===== config.mk =====
export PLATFORM = asap7
export DESIGN_NAME = alu_issue_stage
export DESIGN_NICKNAME = d
export VERILOG_FILES = /design/src/rtl/alu_issue_stage.sv
export SDC_FILE = /design/constraint.sdc
export NUM_CORES = 1
export LEC_CHECK = 0
export ABC_CLOCK_PERIOD_IN_PS = 410
export BUFFER_PORTS_ARGS = -buffer_cell BUFx2_ASAP7_75t_R
export CAP_MARGIN = 10
export CORE_AREA = 1 1 15.6 15.8
export CORNER = TC
export DETAILED_ROUTE_END_ITERATION = 12
export DIE_AREA = 0 0 16.6 16.8
export PLACE_DENSITY = 0.89
export SLEW_MARGIN = 20
export SYNTH_ARGS = -nofsm -noshare
export SYNTH_HDL_FRONTEND = slang
export SYNTH_SLANG_ARGS = --single-unit

===== constraint.sdc =====
# times in ps, capacitances in fF
create_clock -name i_clk -period 410 [get_ports i_clk]
set_input_delay 20.5 -clock i_clk [delete_from_list [all_inputs] [get_ports i_clk]]
set_output_delay 20.5 -clock i_clk [all_outputs]
set_load 0.5 [all_outputs]

===== src/rtl/alu_issue_stage.sv =====
// ALU issue stage: decodes the instruction into an ALU op code, forwards operands, and registers them behind valid/ready.
// Latency 1 cycle. Outputs hold while the ALU stalls; load-use hazards and a stalled full stage drop o_ready.
module alu_issue_stage #(
    parameter int XLEN = 32
) (
    input  logic            i_clk,
    input  logic            i_rst_n,
    input  logic            i_valid,
    output logic            o_ready,
    input  logic [31:0]     i_instr,
    input  logic [31:0]     i_pc,
    input  logic [XLEN-1:0] i_rs1_data,
    input  logic [XLEN-1:0] i_rs2_data,
    input  logic [XLEN-1:0] i_imm,
    input  logic            i_exmem_wen,
    input  logic            i_exmem_load,
    input  logic [4:0]      i_exmem_rd,
    input  logic [XLEN-1:0] i_exmem_data,
    input  logic            i_memwb_wen,
    input  logic [4:0]      i_memwb_rd,
    input  logic [XLEN-1:0] i_memwb_data,
    input  logic            i_flush,
    output logic            o_valid,
    input  logic            i_ready,
    output logic [4:0]      o_aluoperation,
    output logic [XLEN-1:0] o_src1,
    output logic [XLEN-1:0] o_src2,
    output logic [4:0]      o_rd,
    output logic            o_rd_wen,
    output logic            o_illegal
);

    localparam logic [4:0] OP_ADD     = 5'd0;
    localparam logic [4:0] OP_SUB     = 5'd1;
    localparam logic [4:0] OP_SLL     = 5'd2;
    localparam logic [4:0] OP_SLT     = 5'd3;
    localparam logic [4:0] OP_SLTU    = 5'd4;
    localparam logic [4:0] OP_XOR     = 5'd5;
    localparam logic [4:0] OP_SRL     = 5'd6;
    localparam logic [4:0] OP_SRA     = 5'd7;
    localparam logic [4:0] OP_OR      = 5'd8;
    localparam logic [4:0] OP_AND     = 5'd9;
    localparam logic [4:0] OP_MUL     = 5'd10;
    localparam logic [4:0] OP_MULH    = 5'd11;
    localparam logic [4:0] OP_MULHSU  = 5'd12;
    localparam logic [4:0] OP_MULHU   = 5'd13;
    localparam logic [4:0] OP_EQUAL   = 5'd14;
    localparam logic [4:0] OP_NEQUAL  = 5'd15;
    localparam logic [4:0] OP_S_LT    = 5'd16;
    localparam logic [4:0] OP_S_GE    = 5'd17;
    localparam logic [4:0] OP_U_LT    = 5'd18;
    localparam logic [4:0] OP_U_GE    = 5'd19;
    localparam logic [4:0] OP_FADD    = 5'd20;
    localparam logic [4:0] OP_FSUB    = 5'd21;
    localparam logic [4:0] OP_ANDN    = 5'd22;
    localparam logic [4:0] OP_ORN     = 5'd23;
    localparam logic [4:0] OP_XNOR    = 5'd24;
    localparam logic [4:0] OP_MAX     = 5'd25;
    localparam logic [4:0] OP_MAXU    = 5'd26;
    localparam logic [4:0] OP_MIN     = 5'd27;
    localparam logic [4:0] OP_MINU    = 5'd28;
    localparam logic [4:0] OP_SEXTB   = 5'd29;
    localparam logic [4:0] OP_RETURN1 = 5'd31;

    localparam logic [6:0] OPC_OP     = 7'b0110011;
    localparam logic [6:0] OPC_OPIMM  = 7'b0010011;
    localparam logic [6:0] OPC_BRANCH = 7'b1100011;
    localparam logic [6:0] OPC_LUI    = 7'b0110111;
    localparam logic [6:0] OPC_AUIPC  = 7'b0010111;
    localparam logic [6:0] OPC_JAL    = 7'b1101111;
    localparam logic [6:0] OPC_JALR   = 7'b1100111;
    localparam logic [6:0] OPC_LOAD   = 7'b0000011;
    localparam logic [6:0] OPC_STORE  = 7'b0100011;
    localparam logic [6:0] OPC_OPFP   = 7'b1010011;

    typedef enum logic [1:0] {SEL_REG, SEL_ZERO, SEL_PC, SEL_IMM} src_sel_t;

    logic [6:0] opcode;
    logic [2:0] funct3;
    logic [6:0] funct7;
    logic [4:0] rs1, rs2, rd;

    assign opcode = i_instr[6:0];
    assign rd     = i_instr[11:7];
    assign funct3 = i_instr[14:12];
    assign rs1    = i_instr[19:15];
    assign rs2    = i_instr[24:20];
    assign funct7 = i_instr[31:25];

    logic [4:0] dec_op;
    logic       dec_legal;
    logic       dec_no_wr;
    logic       use_rs1, use_rs2;
    src_sel_t   sel1;
    logic [1:0] sel2;   // 0 reg, 1 imm, 2 constant four

    function automatic logic [4:0] base_op(input logic [2:0] f3);
        case (f3)
            3'd0:    return OP_ADD;
            3'd1:    return OP_SLL;
            3'd2:    return OP_SLT;
            3'd3:    return OP_SLTU;
            3'd4:    return OP_XOR;
            3'd5:    return OP_SRL;
            3'd6:    return OP_OR;
            default: return OP_AND;
        endcase
    endfunction

    always_comb begin
        dec_op    = OP_RETURN1;
        dec_no_wr = 1'b0;
        use_rs1   = 1'b0;
        use_rs2   = 1'b0;
        sel1      = SEL_REG;
        sel2      = 2'd0;
        case (opcode)
            OPC_OP: begin
                use_rs1 = 1'b1;
                use_rs2 = 1'b1;
                case (funct7)
                    7'h00: dec_op = base_op(funct3);
                    7'h20: begin
                        case (funct3)
                            3'd0:    dec_op = OP_SUB;
                            3'd4:    dec_op = OP_XNOR;
                            3'd5:    dec_op = OP_SRA;
                            3'd6:    dec_op = OP_ORN;
                            3'd7:    dec_op = OP_ANDN;
                            default: dec_op = OP_RETURN1;
                        endcase
                    end
                    7'h01: begin
                        case (funct3)
                            3'd0:    dec_op = OP_MUL;
                            3'd1:    dec_op = OP_MULH;
                            3'd2:    dec_op = OP_MULHSU;
                            3'd3:    dec_op = OP_MULHU;
                            default: dec_op = OP_RETURN1;
                        endcase
                    end
                    7'h05: begin
                        case (funct3)
                            3'd4:    dec_op = OP_MIN;
                            3'd5:    dec_op = OP_MINU;
                            3'd6:    dec_op = OP_MAX;
                            3'd7:    dec_op = OP_MAXU;
                            default: dec_op = OP_RETURN1;
                        endcase
                    end
                    default: dec_op = OP_RETURN1;
                endcase
            end
            OPC_OPIMM: begin
                use_rs1 = 1'b1;
                sel2    = 2'd1;
                case (funct3)
                    3'd1: begin
                        if (funct7 == 7'h00)
                            dec_op = OP_SLL;
                        else if (funct7 == 7'h30 && rs2 == 5'd4)
                            dec_op = OP_SEXTB;
                        else
                            dec_op = OP_RETURN1;
                    end
                    3'd5: begin
                        if (funct7 == 7'h00)
                            dec_op = OP_SRL;
                        else if (funct7 == 7'h20)
                            dec_op = OP_SRA;
                        else
                            dec_op = OP_RETURN1;
                    end
                    default: dec_op = base_op(funct3);
                endcase
            end
            OPC_BRANCH: begin
                use_rs1   = 1'b1;
                use_rs2   = 1'b1;
                dec_no_wr = 1'b1;
                case (funct3)
                    3'd0:    dec_op = OP_EQUAL;
                    3'd1:    dec_op = OP_NEQUAL;
                    3'd4:    dec_op = OP_S_LT;
                    3'd5:    dec_op = OP_S_GE;
                    3'd6:    dec_op = OP_U_LT;
                    3'd7:    dec_op = OP_U_GE;
                    default: dec_op = OP_RETURN1;
                endcase
            end
            OPC_LUI: begin
                dec_op = OP_ADD;
                sel1   = SEL_ZERO;
                sel2   = 2'd1;
            end
            OPC_AUIPC: begin
                dec_op = OP_ADD;
                sel1   = SEL_PC;
                sel2   = 2'd1;
            end
            OPC_JAL, OPC_JALR: begin
                dec_op = OP_ADD;
                sel1   = SEL_PC;
                sel2   = 2'd2;
            end
            OPC_LOAD, OPC_STORE: begin
                dec_op    = OP_ADD;
                use_rs1   = 1'b1;
                sel2      = 2'd1;
                dec_no_wr = (opcode == OPC_STORE);
            end
            OPC_OPFP: begin
                use_rs1 = 1'b1;
                use_rs2 = 1'b1;
                case (funct7)
                    7'h00:   dec_op = OP_FADD;
                    7'h04:   dec_op = OP_FSUB;
                    default: dec_op = OP_RETURN1;
                endcase
            end
            default: dec_op = OP_RETURN1;
        endcase
        // Illegal encodings read nothing, so they can neither forward nor stall.
        if (dec_op == OP_RETURN1) begin
            use_rs1 = 1'b0;
            use_rs2 = 1'b0;
            sel1    = SEL_ZERO;
            sel2    = 2'd3;
        end
    end

    assign dec_legal = (dec_op != OP_RETURN1);

    logic [XLEN-1:0] fwd_rs1, fwd_rs2;
    logic [XLEN-1:0] nxt_src1, nxt_src2;

    always_comb begin
        fwd_rs1 = i_rs1_data;
        if (rs1 != 5'd0 && i_exmem_wen && i_exmem_rd == rs1)
            fwd_rs1 = i_exmem_data;
        else if (rs1 != 5'd0 && i_memwb_wen && i_memwb_rd == rs1)
            fwd_rs1 = i_memwb_data;

        fwd_rs2 = i_rs2_data;
        if (rs2 != 5'd0 && i_exmem_wen && i_exmem_rd == rs2)
            fwd_rs2 = i_exmem_data;
        else if (rs2 != 5'd0 && i_memwb_wen && i_memwb_rd == rs2)
            fwd_rs2 = i_memwb_data;
    end

    always_comb begin
        case (sel1)
            SEL_REG: nxt_src1 = fwd_rs1;
            SEL_PC:  nxt_src1 = XLEN'(i_pc);
            default: nxt_src1 = '0;
        endcase
        case (sel2)
            2'd0:    nxt_src2 = fwd_rs2;
            2'd1:    nxt_src2 = i_imm;
            2'd2:    nxt_src2 = XLEN'(4);
            default: nxt_src2 = '0;
        endcase
    end

    logic hazard;
    logic capture;

    assign hazard = i_valid && i_exmem_load && i_exmem_rd != 5'd0 &&
                    ((use_rs1 && i_exmem_rd == rs1) || (use_rs2 && i_exmem_rd == rs2));
    assign o_ready = (!o_valid || i_ready) && !hazard;
    assign capture = i_valid && o_ready && !i_flush;

    always_ff @(posedge i_clk or negedge i_rst_n) begin
        if (!i_rst_n) begin
            o_valid        <= 1'b0;
            o_aluoperation <= '0;
            o_src1         <= '0;
            o_src2         <= '0;
            o_rd           <= '0;
            o_rd_wen       <= 1'b0;
            o_illegal      <= 1'b0;
        end else begin
            if (i_flush)
                o_valid <= 1'b0;
            else if (capture)
                o_valid <= 1'b1;
            else if (i_ready)
                o_valid <= 1'b0;

            if (capture) begin
                o_aluoperation <= dec_op;
                o_src1         <= nxt_src1;
                o_src2         <= nxt_src2;
                o_rd           <= rd;
                o_rd_wen       <= dec_legal && !dec_no_wr && rd != 5'd0;
                o_illegal      <= !dec_legal;
            end
        end
    end

endmodule


After elaboration in Yosys (flattened, before gate mapping):

Index checks and enable logic that the tools add are counted.

* register bits after elaboration: 77
* bits of input ports: 242
* output and inout port bits: 78
* word-level logic and storage cells: 113

* eq/ne operators: 32
* muxes and demuxes: 32
* reduce and logical (&&, ||, !) cells: 42

Operators with widths (number)
* $mux 32: 4
* $pmux 32 s3: 1
* $pmux 32 s2: 1
* $pmux 5 s5: 2
* $pmux 5 s4: 2
* $eq 7x6->1 const B: 5
* $pmux 5 s6: 1
* $eq 7x7->1 const B: 4
* $pmux 4 s7: 1
* $eq 5x5->1: 4
* $pmux 4 s5: 1
* $reduce_bool 5->1: 4
* $logic_and 1x1->1: 19
* $mux 5: 3
* $eq 7x3->1 const B: 2
* $eq 7x5->1 const B: 2
* $eq 3x3->1 const B: 4
* $pmux 3 s4: 1
* $reduce_or 6->1: 2
* $pmux 5 s2: 1
* $pmux 2 s2: 2
* $pmux 4 s2: 1
* $eq 7x1->1 const B: 1
* $eq 7x2->1 const B: 1
* other kinds (19): 37

Logic depth before layout (Yosys ltp):

Gate-level depths: netlist of the first run.

* word-level depth: 17
* mapped depth: 12
* mapped depth without buffers: 9

Worst setup path after synthesis of the first run:

No wires, ideal clock.

* path type: in2reg
* start point: input i_instr[0]
* end point: register o_aluoperation[4]
* arrival time: 380.0 ps
* required time: 391.2 ps
* path slack: 11.2 ps
* cell stages on the path: 12
* cell sequence: AND2x2 AND3x1 BUFx2 AND3x1 INVx1 OA221x2 OR5x1 BUFx6f AOI21x1 BUFx3 BUFx3 OA21x2

* word-level cells in the longest chain between the ends: 12
* elaborated cells on any way between the ends: 27
* classes of those cells: 11 x eq/ne; 5 x mux; 11 x reduce/logical

Ends and longest elaborated chain
* start: declaration: RTL line 10 `input logic [31:0] i_instr,`
* $eq 7x6->1, or another cell as far along: RTL line 117 `case (opcode)`
* $reduce_or 6->1 (no line)
* $pmux 5 s5: RTL line 117
* $eq 5x5->1: RTL line 224 `if (dec_op == OP_RETURN1) begin`
* $mux 1: RTL line 224
* $logic_and 1x1->1: RTL line 269 `((use_rs1 && i_exmem_rd == rs1) || (use_rs2 && i_exmem_rd == rs2));`
* $logic_or 1x1->1: RTL line 269
* $logic_and 1x1->1: RTL line 268 `assign hazard = i_valid && i_exmem_load && i_exmem_rd != 5'd0 &&`
* $logic_not 1->1: RTL line 270 `assign o_ready = (!o_valid || i_ready) && !hazard;`
* $logic_and 1x1->1: RTL line 270
* $logic_and 1x1->1 (2 in a row): RTL line 271 `assign capture = i_valid && o_ready && !i_flush;`
* end signal: assignment: RTL line 291 `o_aluoperation <= dec_op;`
* end: declaration: RTL line 25 `output logic [4:0] o_aluoperation,`

Parallel ways exist; a longest one is shown, timed or not.
A chain may end at the register's enable or synchronous reset.

Worst setup path in the final report of the first run:

* start point: input i_instr[30]
* end point: output o_ready

* word-level cells in the longest chain between the ends: 13
* elaborated cells on any way between the ends: 24
* classes of those cells: 6 x eq/ne; 10 x mux; 8 x reduce/logical

Ends and longest elaborated chain
* $eq 7x6->1: RTL line 161 `else if (funct7 == 7'h30 && rs2 == 5'd4)`
* $logic_and 1x1->1: RTL line 161
* $mux 2: RTL line 161
* $mux 5: RTL line 159 `if (funct7 == 7'h00)`
* $pmux 5 s2: RTL line 157 `case (funct3)`
* $pmux 5 s5 (*): RTL line 117
* $eq 5x5->1 (*): RTL line 224
* $mux 1: RTL line 224
* $logic_and 1x1->1: RTL line 269
* $logic_or 1x1->1 (*): RTL line 269
* $logic_and 1x1->1 (*): RTL line 268
* $logic_not 1->1 (*): RTL line 270
* $logic_and 1x1->1 (*): RTL line 270
* end: declaration: RTL line 9 `output logic o_ready,`

Mark *: on every way between the ends. The rest lies on a longest branch, timed or not.

==> flow_summary.ini, run 1 <==
[floorplan]
initial_core_util = 0.454
dieArea_um2 = 279
num_io_pins = 320
num_rows = 54
die_h_um = 16.8
core-area_um2 = 212
fp.dieW_um = 16.6

[clocking]
cts_setup_buffers = 0
h-tree-depth = 3
cts-root-buf = BUFx4
cts_max_path_buffers = 2
cts_tree = built
clk_pin_slew_ps = 23
insertion_delay_ps = 65
clkSinkCount = 77
cts_buffers = 9

[logic_synthesis]
yosysTopAreaCell = DFFASRHQNx1
ys_ff_latch = 77
yosysSeqAreaShare = 0.303
synth_area_leaders = DFFASRHQNx1 (30%), AO21x1 (13%), AO221x1 (9.8%)
synth_warnings = 1
syn_avg_cell_area_um2 = 0.121
ys_types = 37
synthCells = 796
synth_area_um2 = 96.2
synth_top_area_share = 0.303

[timing]
worst_pin_slew_ps = 97.2
setup_tns_ps = 0
slew_violations = 0
rsz0062_at_grt = no
slew_headroom = 0.696
max_freq_mhz = 2490
hold_viol_final = 0
setup_viol_count_final = 0
whs_ps = 3.94
finClkSkew_ps = 4.47
fin_crit_sh = 0.981
period_minus_slack_ps = 402

[critical_path]
r2r_slack_ps = 136
critPathMaxStageDelay_ps = 60
critical_path_class = input pin to primary output
critical_path_buf_inv_count = 3
startpoint_type = input pin
end_kind = primary output
crit_family = simple AND/OR/NAND/NOR gates
worst-path-max-fanout = 8
crit_path_cell_trace = BUFx2 > OR4x1 > OR4x1 > AO221x1 > AND3x1 > OA211x2 > OR5x1 > BUFx3 > NAND2x1 > OA21x2 > BUFx2
cp.required_ps = 390
worstPathArrival_ps = 382
critPathSlowestCell = OR4x1

[place]
io_buffers = 319
hpwl_um = 2460
place_area_um2 = 125
gp_congestion = 0.602

[route]
drtIter0Drc = 297
post_drt_wl_per_cell_um = 2.42
drc_errors = 0
vias = 10300
ant_nets = 0
firstDrtPassIters = 4
wirelength_um = 3330
viasPerCell = 7.50

[global_route]
grt_pass1_wl_um = 5010
gr-usage-m4 = 0.0566
gr-usage-m2 = 0.291
grt_usage = 0.141
gr-usage-m3 = 0.271
grt_pass1_vias = 9707
grt_busiest_layer = M2
grt_max_degree = 78
gr-total-overflow = 0

[layout]
drive_gt1_frac = 0.515
fill_cells = 1102
final_common_cell = BUFx2
num_antenna_cells = 0
mostFrequentLayoutCells = BUFx2 (395), AO21x1 (141), INVx1 (97), AND2x2 (81), AND3x1 (78)
post-route-util = 0.628
finalNetCount = 1504
postLayoutCellArea_um2 = 133
areaGrowthSynthToFinish_pct = 38.3

[power]
irDropWorstVdd_v = 0.00266
p_sw_mw = 0.224
power_mw = 0.688
p_clk_frac = 0.217
internal_power_mw = 0.464
swShare = 0.326
p_seq_frac = 0.354
p_comb_frac = 0.429
powerDensity_mw_per_mm2 = 5170
leakagePower_nw = 105

[min_path]
hp-class = input pin to register

[status]
status = finished, final reports clean

[run]
maxCapViolations = 0
==> power by group through the flow <==
stage	combinational (mW)	clock, mW	sequential, mW
after CTS	0.290	0.150	0.244
after global placement	0.274	0	0.248
final	0.295	0.149	0.243
after global routing	0.307	0.157	0.245
after detailed placement	0.277	0	0.249
after floorplan	0.164	0	0.247
==> metal layers <==
metal | wire length (µm) | share of wire
M3 | 1480 | 0.45
M5 | 304 | 0.091
M2 | 961 | 0.29
M7 | 0 | 0
M4 | 578 | 0.17
M6 | 0 | 0
==> worst paths after layout <==
path	startpoint	endpoint	cells after the start
min reg2reg	o_rd[3]	o_rd[3]	2
min in group asynchronous	i_rst_n	o_src2[11]	5
max reg2reg	o_valid	o_src1[19]	6
max	i_instr[30]	o_ready	11
min	i_imm[2]	o_src2[2]	3
max in group asynchronous	i_rst_n	o_src1[31]	5
==> cell type report <==
| class | count | area [µm²] | share of cell area |
|---|---|---|---|
| timing repair buffer | 442 | 33.9 | 0.255 |
| tap | 108 | 3.15 | 0.0237 |
| multi-input combinational | 558 | 57.5 | 0.432 |
| sequential | 77 | 29.2 | 0.219 |
| clock inverter | 4 | 0.350 | 0.00263 |
| inverter | 97 | 4.24 | 0.0319 |
| tie | 77 | 3.37 | 0.0253 |
| clock buffer | 12 | 1.40 | 0.0105 |
==> logic make-up (layout without fill, tap and decap cells) <==
| logic type | Yosys count | in the layout | share of synthesized area |
|---|---|---|---|
| xor+xnor | 23 | 23 | 0.0383 |
| buf+inv | 160 | 555 | 0.0989 |
| compound gates | 306 | 306 | 0.342 |
| other cells | 1 | 77 | 0.000455 |
| flops | 77 | 77 | 0.303 |
| simple gates | 229 | 229 | 0.217 |
==> worst reg2reg max path, stage by stage (launching register included) <==
cell and delay (ps):
DFFASRHQNx1 71, OA211x2 40, INVx1 21, AO21x2 27, BUFx6f 31, AO221x1 46
OA21x2 22
==> per-stage QoR <==
stage               worst slack (ps)  instances
floorplan                       11.2        872
global placement               -10.0       1282
detailed placement             -15.3       1282
CTS                             14.0       1370
global route                    1.51       1375
finish                          7.69       1375
==> repair_timing <==
action | 4_1_cts | 5_1_grt
resized for setup | 0 | 0
endpoints found under the hold margin | 69 | 13
hold buffers | 72 | 3
==> sequential cells by signal, indices dropped and copies added (netlist names) <==
signal          flops
o_aluoperation      5
o_illegal           1
o_rd                5
o_rd_wen            1
o_src1             32
o_src2             32
o_valid             1
==> Yosys cell counts <==
cell type,n
OAI22x1,1
NAND2x1,20
AOI21x1,2
AND5x1,5
AO222x2,1
OR4x2,1
OR4x1,6
OR3x1,8
AND4x1,7
OR5x1,9
AO22x1,1
NOR2x1,6
TIEHIx1,1
AOI22x1,2
DFFASRHQNx1,77
AO221x1,65
INVx1,97
AOI211x1,1
AND3x1,78
NAND3x1,2
AO21x1,141
AOI221x1,1
NOR3x1,1
XOR2x2,11
OA211x2,6
OR2x2,5
AO211x2,1
XNOR2x2,12
OA221x2,1
BUFx6f,9
AO21x2,2
AO32x1,2
OAI21x1,5
OA21x2,74
BUFx2,52
AND2x2,81
BUFx3,2
Note: power is estimated with default switching activity, not from simulation.
==> run 2: changes to the inputs <==
--- a/config.mk
+++ b/config.mk
@@ -5,13 +5,14 @@
 export SDC_FILE = /design/constraint.sdc
 export NUM_CORES = 1
 export LEC_CHECK = 0
+export ABC_AREA = 1
 export ABC_CLOCK_PERIOD_IN_PS = 410
 export BUFFER_PORTS_ARGS = -buffer_cell BUFx2_ASAP7_75t_R
 export CAP_MARGIN = 10
-export CORE_AREA = 1 1 15.6 15.8
+export CORE_AREA = 1 1 17.2 17.4
 export CORNER = TC
 export DETAILED_ROUTE_END_ITERATION = 12
-export DIE_AREA = 0 0 16.6 16.8
+export DIE_AREA = 0 0 18.2 18.4
 export PLACE_DENSITY = 0.89
 export SLEW_MARGIN = 20
 export SYNTH_ARGS = -nofsm -noshare
==> run 2 against run 1 <==
First-iteration DRC count is 29% lower. Synthesized area is 29% higher. Cell area is 24% higher. Die area is 20% higher. Critical path type is now input pin to register. Critical endpoint is now o_src1[19]. Largest cell class unchanged.
==> flow_summary.ini, run 2 <==
[status]
status = finished, final reports clean

[power]
p_clk_frac = 0.237
p_comb_frac = 0.478
internal_power_mw = 0.376
p_seq_frac = 0.284
powerDensity_mw_per_mm2 = 3880
leakagePower_nw = 135
swShare = 0.411
p_sw_mw = 0.262
irDropWorstVdd_v = 0.00235

[layout]
num_antenna_cells = 0
mostFrequentLayoutCells = BUFx2 (458), INVx1 (189), OAI21x1 (179), NOR2x1 (159), NAND2x1 (90)
areaGrowthSynthToFinish_pct = 32.9
post-route-util = 0.629
drive_gt1_frac = 0.379
top_regs = o_src1 x32, o_src2 x32
final_common_cell = BUFx2
finalNetCount = 1840

[route]
wirelength_um = 3660
viasPerCell = 6.84
post_drt_wl_per_cell_um = 2.12
ant_nets = 0
firstDrtPassIters = 4
drtIter0Drc = 212
drc_errors = 0
vias = 11800

[critical_path]
endpoint = o_src1[19]
cp.required_ps = 455
r2r_slack_ps = 149
critPathMaxStageDelay_ps = 49
crit_path_cell_trace = BUFx2 > INVx1 > NAND2x2 > NOR2x2 > NAND2x1 > OAI21x1 > OAI21x1 > AOI22x1 > INVx2 > NOR2x2 > OAI21x1 > BUFx3 > OAI21x1 > OAI21x1
critPathSlowestCell = BUFx3
reg2reg_to = o_src1[19]
reg2regPathDepth = 6
worst-path-max-fanout = 11
startpoint_type = input pin
cpMostUsedCell = OAI21x1
r2r-start = o_valid
critical_path_class = input pin to register
end_kind = register
worstPathArrival_ps = 378
crit_start = i_instr[30]

[floorplan]
initial_core_util = 0.474
die_h_um = 18.4
num_rows = 60
dieArea_um2 = 335
num_io_pins = 320
core-area_um2 = 262
fp.dieW_um = 18.2

[timing]
setup_viol_count_final = 0
fin_crit_sh = 0.813
finClkSkew_ps = 3.25
slew_headroom = 0.386
rsz0062_at_grt = no
fin_ws_ps = 76.7
hold_viol_final = 0
slew_violations = 0
max_freq_mhz = 3000
period_minus_slack_ps = 333
setup_tns_ps = 0
worst_pin_slew_ps = 196

[place]
hpwl_um = 2870
io_buffers = 319
pre_cts_ws_ps = 1.90
gp_congestion = 0.570

[clocking]
cts_tree = built
insertion_delay_ps = 63
ctsResizeCount = 0
cts-root-buf = BUFx4
clk_pin_slew_ps = 26
cts_max_path_buffers = 2
cts_buffers = 9
h-tree-depth = 3
clkSinkCount = 77

[global_route]
grt_pass1_vias = 11200
grt_pass1_wl_um = 5580
gr-total-overflow = 0
grt_max_degree = 75
grt_usage = 0.129

[logic_synthesis]
syn_avg_cell_area_um2 = 0.115
ys_ff_latch = 77
yosysSeqAreaShare = 0.236
synth_warnings = 1
synthCells = 1080
synth_top_area_share = 0.236
ys_types = 37
synth_area_um2 = 124
synthArstFlopShare = 1.00
synth_area_leaders = DFFASRHQNx1 (24%), OAI21x1 (17%), NOR2x1 (11%)
ys_top_cells_by_count = INVx1 (190), OAI21x1 (179), NOR2x1 (159)
yosysTopAreaCell = DFFASRHQNx1
yosysMostFrequentCell = INVx1
synth_flop_cell = DFFASRHQNx1

[min_path]
hp-class = input pin to register
min_from = i_valid

[run]
maxCapViolations = 0
==> run 2: worst min-delay path by stage <==
stage	endpoint	slack [ps]	depth (start not counted)
6_report	o_src2[2]	4	4
5_1_grt	o_src2[2]	0.8	4
4_1_cts	o_src2[14]	0.5	5
3_5_place_dp	o_src2[29]	46	3
3_3_place_gp	o_src2[26]	45	1
2_1_floorplan	o_aluoperation[0]	-0.7	0
==> run 2: cells by family (layout without fill, tap and decap cells) <==
kind of cell	count (synthesis)	after routing	share of synthesized area
and+or+nand+nor	325	325	0.257
DFF	77	77	0.236
AOI/OAI and AO/OA	398	398	0.361
xor gates and xnor gates	18	18	0.0233
other	1	77	0.000353
buffers and inverters	261	708	0.122
==> run 2: timing repair <==
| item | CTS | global route |
|---|---|---|
| hold buffers | 138 | 1 |
| setup buffers | 0 | 0 |
| endpoints found under the hold margin | 96 | 1 |
==> run 2: final cells by class <==
cell class                      instances  area (µm²)
Tap cell                              120        3.50
Inverter                              194        8.63
Clock inverter                          5       0.889
Fill cell                            1185        97.0
Timing Repair Buffer                  498        38.2
Tie cell                               77        3.37
Sequential cell                        77        29.2
Multi-Input combinational cell        741        79.5
Clock buffer                           11        1.30
==> run 2: layer usage <==
| layer | routed length (µm) | track usage |
|---|---|---|
| M2 | 1070 | 0.273 |
| M3 | 1830 | 0.277 |
| M4 | 573 | 0.0409 |
| M5 | 188 | 0.0357 |
| M6 | 0 | 0 |
| M7 | 0 | 0 |
==> run 2: power groups by stage <==
stage | logic, mW | registers (mW) | clock network (mW)
2_1_floorplan | 0.185 | 0.186 | 0
3_5_place_dp | 0.283 | 0.187 | 0
6_report | 0.305 | 0.182 | 0.151
5_1_grt | 0.318 | 0.182 | 0.159
4_1_cts | 0.303 | 0.182 | 0.152
3_3_place_gp | 0.279 | 0.186 | 0
==> run 2: worst max-delay path, delay by kind of cell <==
kind | cells | cell delay, ps
and+or+nand+nor | 4 | 100
buffers and inverters | 4 | 118
AOI/OAI and AO/OA | 6 | 132
==> run 2: through the flow <==
step	instances	total power [mW]	hold WS (ps)	area [µm²]
after global routing	1723	0.660	0.820	165
after floorplan	1156	0.371	-0.663	127
after CTS	1722	0.637	0.516	165
after global placement	1568	0.465	44.5	152
final	1723	0.638	3.52	165
after detailed placement	1568	0.470	45.5	152
==> run 3: changes to the inputs <==
==> config.mk (replaced) <==
export PLATFORM = asap7
export DESIGN_NAME = alu_issue_stage
export DESIGN_NICKNAME = d
export VERILOG_FILES = /design/src/rtl/alu_issue_stage.sv
export SDC_FILE = /design/constraint.sdc
export NUM_CORES = 1
export LEC_CHECK = 0
export ABC_AREA = 0
export ABC_CLOCK_PERIOD_IN_PS = 320
export BUFFER_PORTS_ARGS = -buffer_cell BUFx2_ASAP7_75t_R
export CAP_MARGIN = 10
export CORE_AREA = 1 1 14.9 15.1
export CORNER = TC
export DETAILED_ROUTE_END_ITERATION = 12
export DIE_AREA = 0 0 15.9 16.1
export PLACE_DENSITY = 0.93
export SLEW_MARGIN = 20
export SYNTH_ARGS = -nofsm -noshare
export SYNTH_HDL_FRONTEND = slang
export SYNTH_SLANG_ARGS = --single-unit
==> constraint.sdc (replaced) <==
# times in ps, capacitances in fF
create_clock -name i_clk -period 320 [get_ports i_clk]
set_input_delay 16 -clock i_clk [delete_from_list [all_inputs] [get_ports i_clk]]
set_output_delay 16 -clock i_clk [all_outputs]
set_load 0.5 [all_outputs]
==> run 3 against run 2 <==
The run now ends with setup timing unresolved. Via count down 8.9%. Sequential share of layout area up 3.1 points. Clock-buffer cell count up 4. Routed wire length down 4.3%.
==> flow_summary.ini, run 3 (same netlist as run 1, synthesis figures left out) <==
[place]
io_buffers = 319
place_area_um2 = 130
hpwl_um = 2540
dp_cells = 1310
gp_congestion = 0.616

[route]
drc_errors = 0
ant_nets = 0
post_drt_wl_per_cell_um = 2.47
viasPerCell = 7.58
firstDrtPassIters = 5
vias = 10700
wirelength_um = 3500
drtIter0Drc = 348

[min_path]
hp-class = input pin to register

[critical_path]
startpoint_type = input pin
critPathMaxStageDelay_ps = 54
worst-path-max-fanout = 15
critPathSlowestCell = OR4x1
cp.required_ps = 367
end_kind = register
crit_path_cell_trace = BUFx12f > OR4x1 > BUFx3 > BUFx6f > OA211x2 > OA211x2 > AOI221x1 > AND3x1 > OR5x1 > BUFx6f > AND2x2 > BUFx6f > AO221x1 > OA21x2
worstPathArrival_ps = 413
r2r_slack_ps = 39
critical_path_class = input pin to register
cpMostUsedCell = BUFx6f

[floorplan]
initial_core_util = 0.506
core-area_um2 = 190
num_io_pins = 320
dieArea_um2 = 256
fp.dieW_um = 15.9
num_rows = 51
die_h_um = 16.1

[clocking]
cts_max_path_buffers = 2
cts_buffers = 9
h-tree-depth = 3
cts-root-buf = BUFx4
clk_pin_slew_ps = 23
clkSinkCount = 77
insertion_delay_ps = 64
cts_tree = built

[layout]
mostFrequentLayoutCells = BUFx2 (391), AO21x1 (141), INVx1 (97), DFFASRHQNx1 (77), TIEHIx1 (77)
fill_cells = 834
num_antenna_cells = 0
finalNetCount = 1552
final_common_cell = BUFx2
areaGrowthSynthToFinish_pct = 45.9
stdcell_count = 1417
postLayoutCellArea_um2 = 140
top_regs = o_src1 x32, o_src2 x32
drive_gt1_frac = 0.540

[global_route]
grt_pass1_vias = 10100
grt_pass1_wl_um = 5170
grt_max_degree = 54
grt_usage = 0.161
gr-total-overflow = 0

[timing]
setup_viol_count_final = 76
hold_viol_final = 0
setup_tns_ps = -2962
period_minus_slack_ps = 366
fin_ws_ps = -46.2
slew_headroom = 0.633
worst_pin_slew_ps = 117
fin_crit_sh = 1.14
max_freq_mhz = 2730
finClkSkew_ps = 3.80
rsz0062_at_grt = yes
whs_ps = 5.70
slew_violations = 0

[power]
irDropWorstVdd_v = 0.00265
powerDensity_mw_per_mm2 = 6680
leakagePower_nw = 118

[run]
maxCapViolations = 0

[status]
violations = setup timing
status = finished, violations left
run 3: cell count changes in the layout (fill, tap and decap cells not counted), moves of 64 or more:
cell,change
AO221x1,+65
AND3x1,+68
OAI21x1,-174
AO21x1,+69
NAND2x1,-76
AND2x2,+64
AOI21x1,-73
INVx1,-92
BUFx2,-67
NOR2x1,-153
run 3: path summary, 6_finish.rpt:
path / from / endpoint / cells after the start
setup / recovery: i_instr[31] / o_src2[23] / 14
hold / removal: i_instr[7] / o_rd[0] / 4
setup reg to reg: o_valid / o_src1[2] / 7
hold reg to reg: o_illegal / o_illegal / 2
max in group asynchronous: i_rst_n / o_src1[10] / 4
min in group asynchronous: i_rst_n / o_src2[12] / 4
run 3: cell type report:
class,count,area [µm²],area share
timing repair buffer,490,40.0,0.285
clock buffer,15,2.00,0.0142
tie,77,3.37,0.0240
clock inverter,1,0.102,0.000727
multi-input combinational,558,58.5,0.417
tap,102,2.97,0.0212
sequential,77,29.2,0.208
inverter,97,4.24,0.0302
run 3: what timing repair did:
action | 4_1_cts | 5_1_grt
hold buffers | 76 | 1
pin swaps | 7 | 3
hold endpoints to repair | 94 | 1
resized for setup | 30 | 9
endpoints found under the setup margin | 76 | 76
setup buffers | 3 | 4
gates cloned | 4 | 3
run 3: worst max-delay path: cells and delay by family:
family          cells  cell delay, ps
simple gates        4             145
compound gates      5             134
buf+inv             5             109
run 3: routing by layer:
metal	GRT usage	vias to the layer above	routed length [µm]
M6	0	0	0
M1	-	3799	-
M2	0.318	5367	902
M4	0.0651	283	636
M3	0.331	1289	1680
M7	0	-	0
M5	0.0773	2	282
run 3: stage by stage:
step,setup slack (ps),total power [mW],utilization
detailed placement,-92.0,0.689,0.681
finish,-46.2,0.937,0.738
floorplan,-64.4,0.528,-
global route,-48.1,0.962,0.738
global placement,-89.5,0.683,0.681
CTS,-36.8,0.922,0.731
run 3: power breakdown:
| part | internal [mW] | leakage [nW] | switching [mW] | total, mW |
|---|---|---|---|---|
| clock network | 0.117 | 2.70 | 0.101 | 0.218 |
| registers | 0.297 | 13.7 | 0.0151 | 0.313 |
| logic | 0.230 | 101 | 0.176 | 0.407 |
| total | 0.645 | 118 | 0.292 | 0.937 |
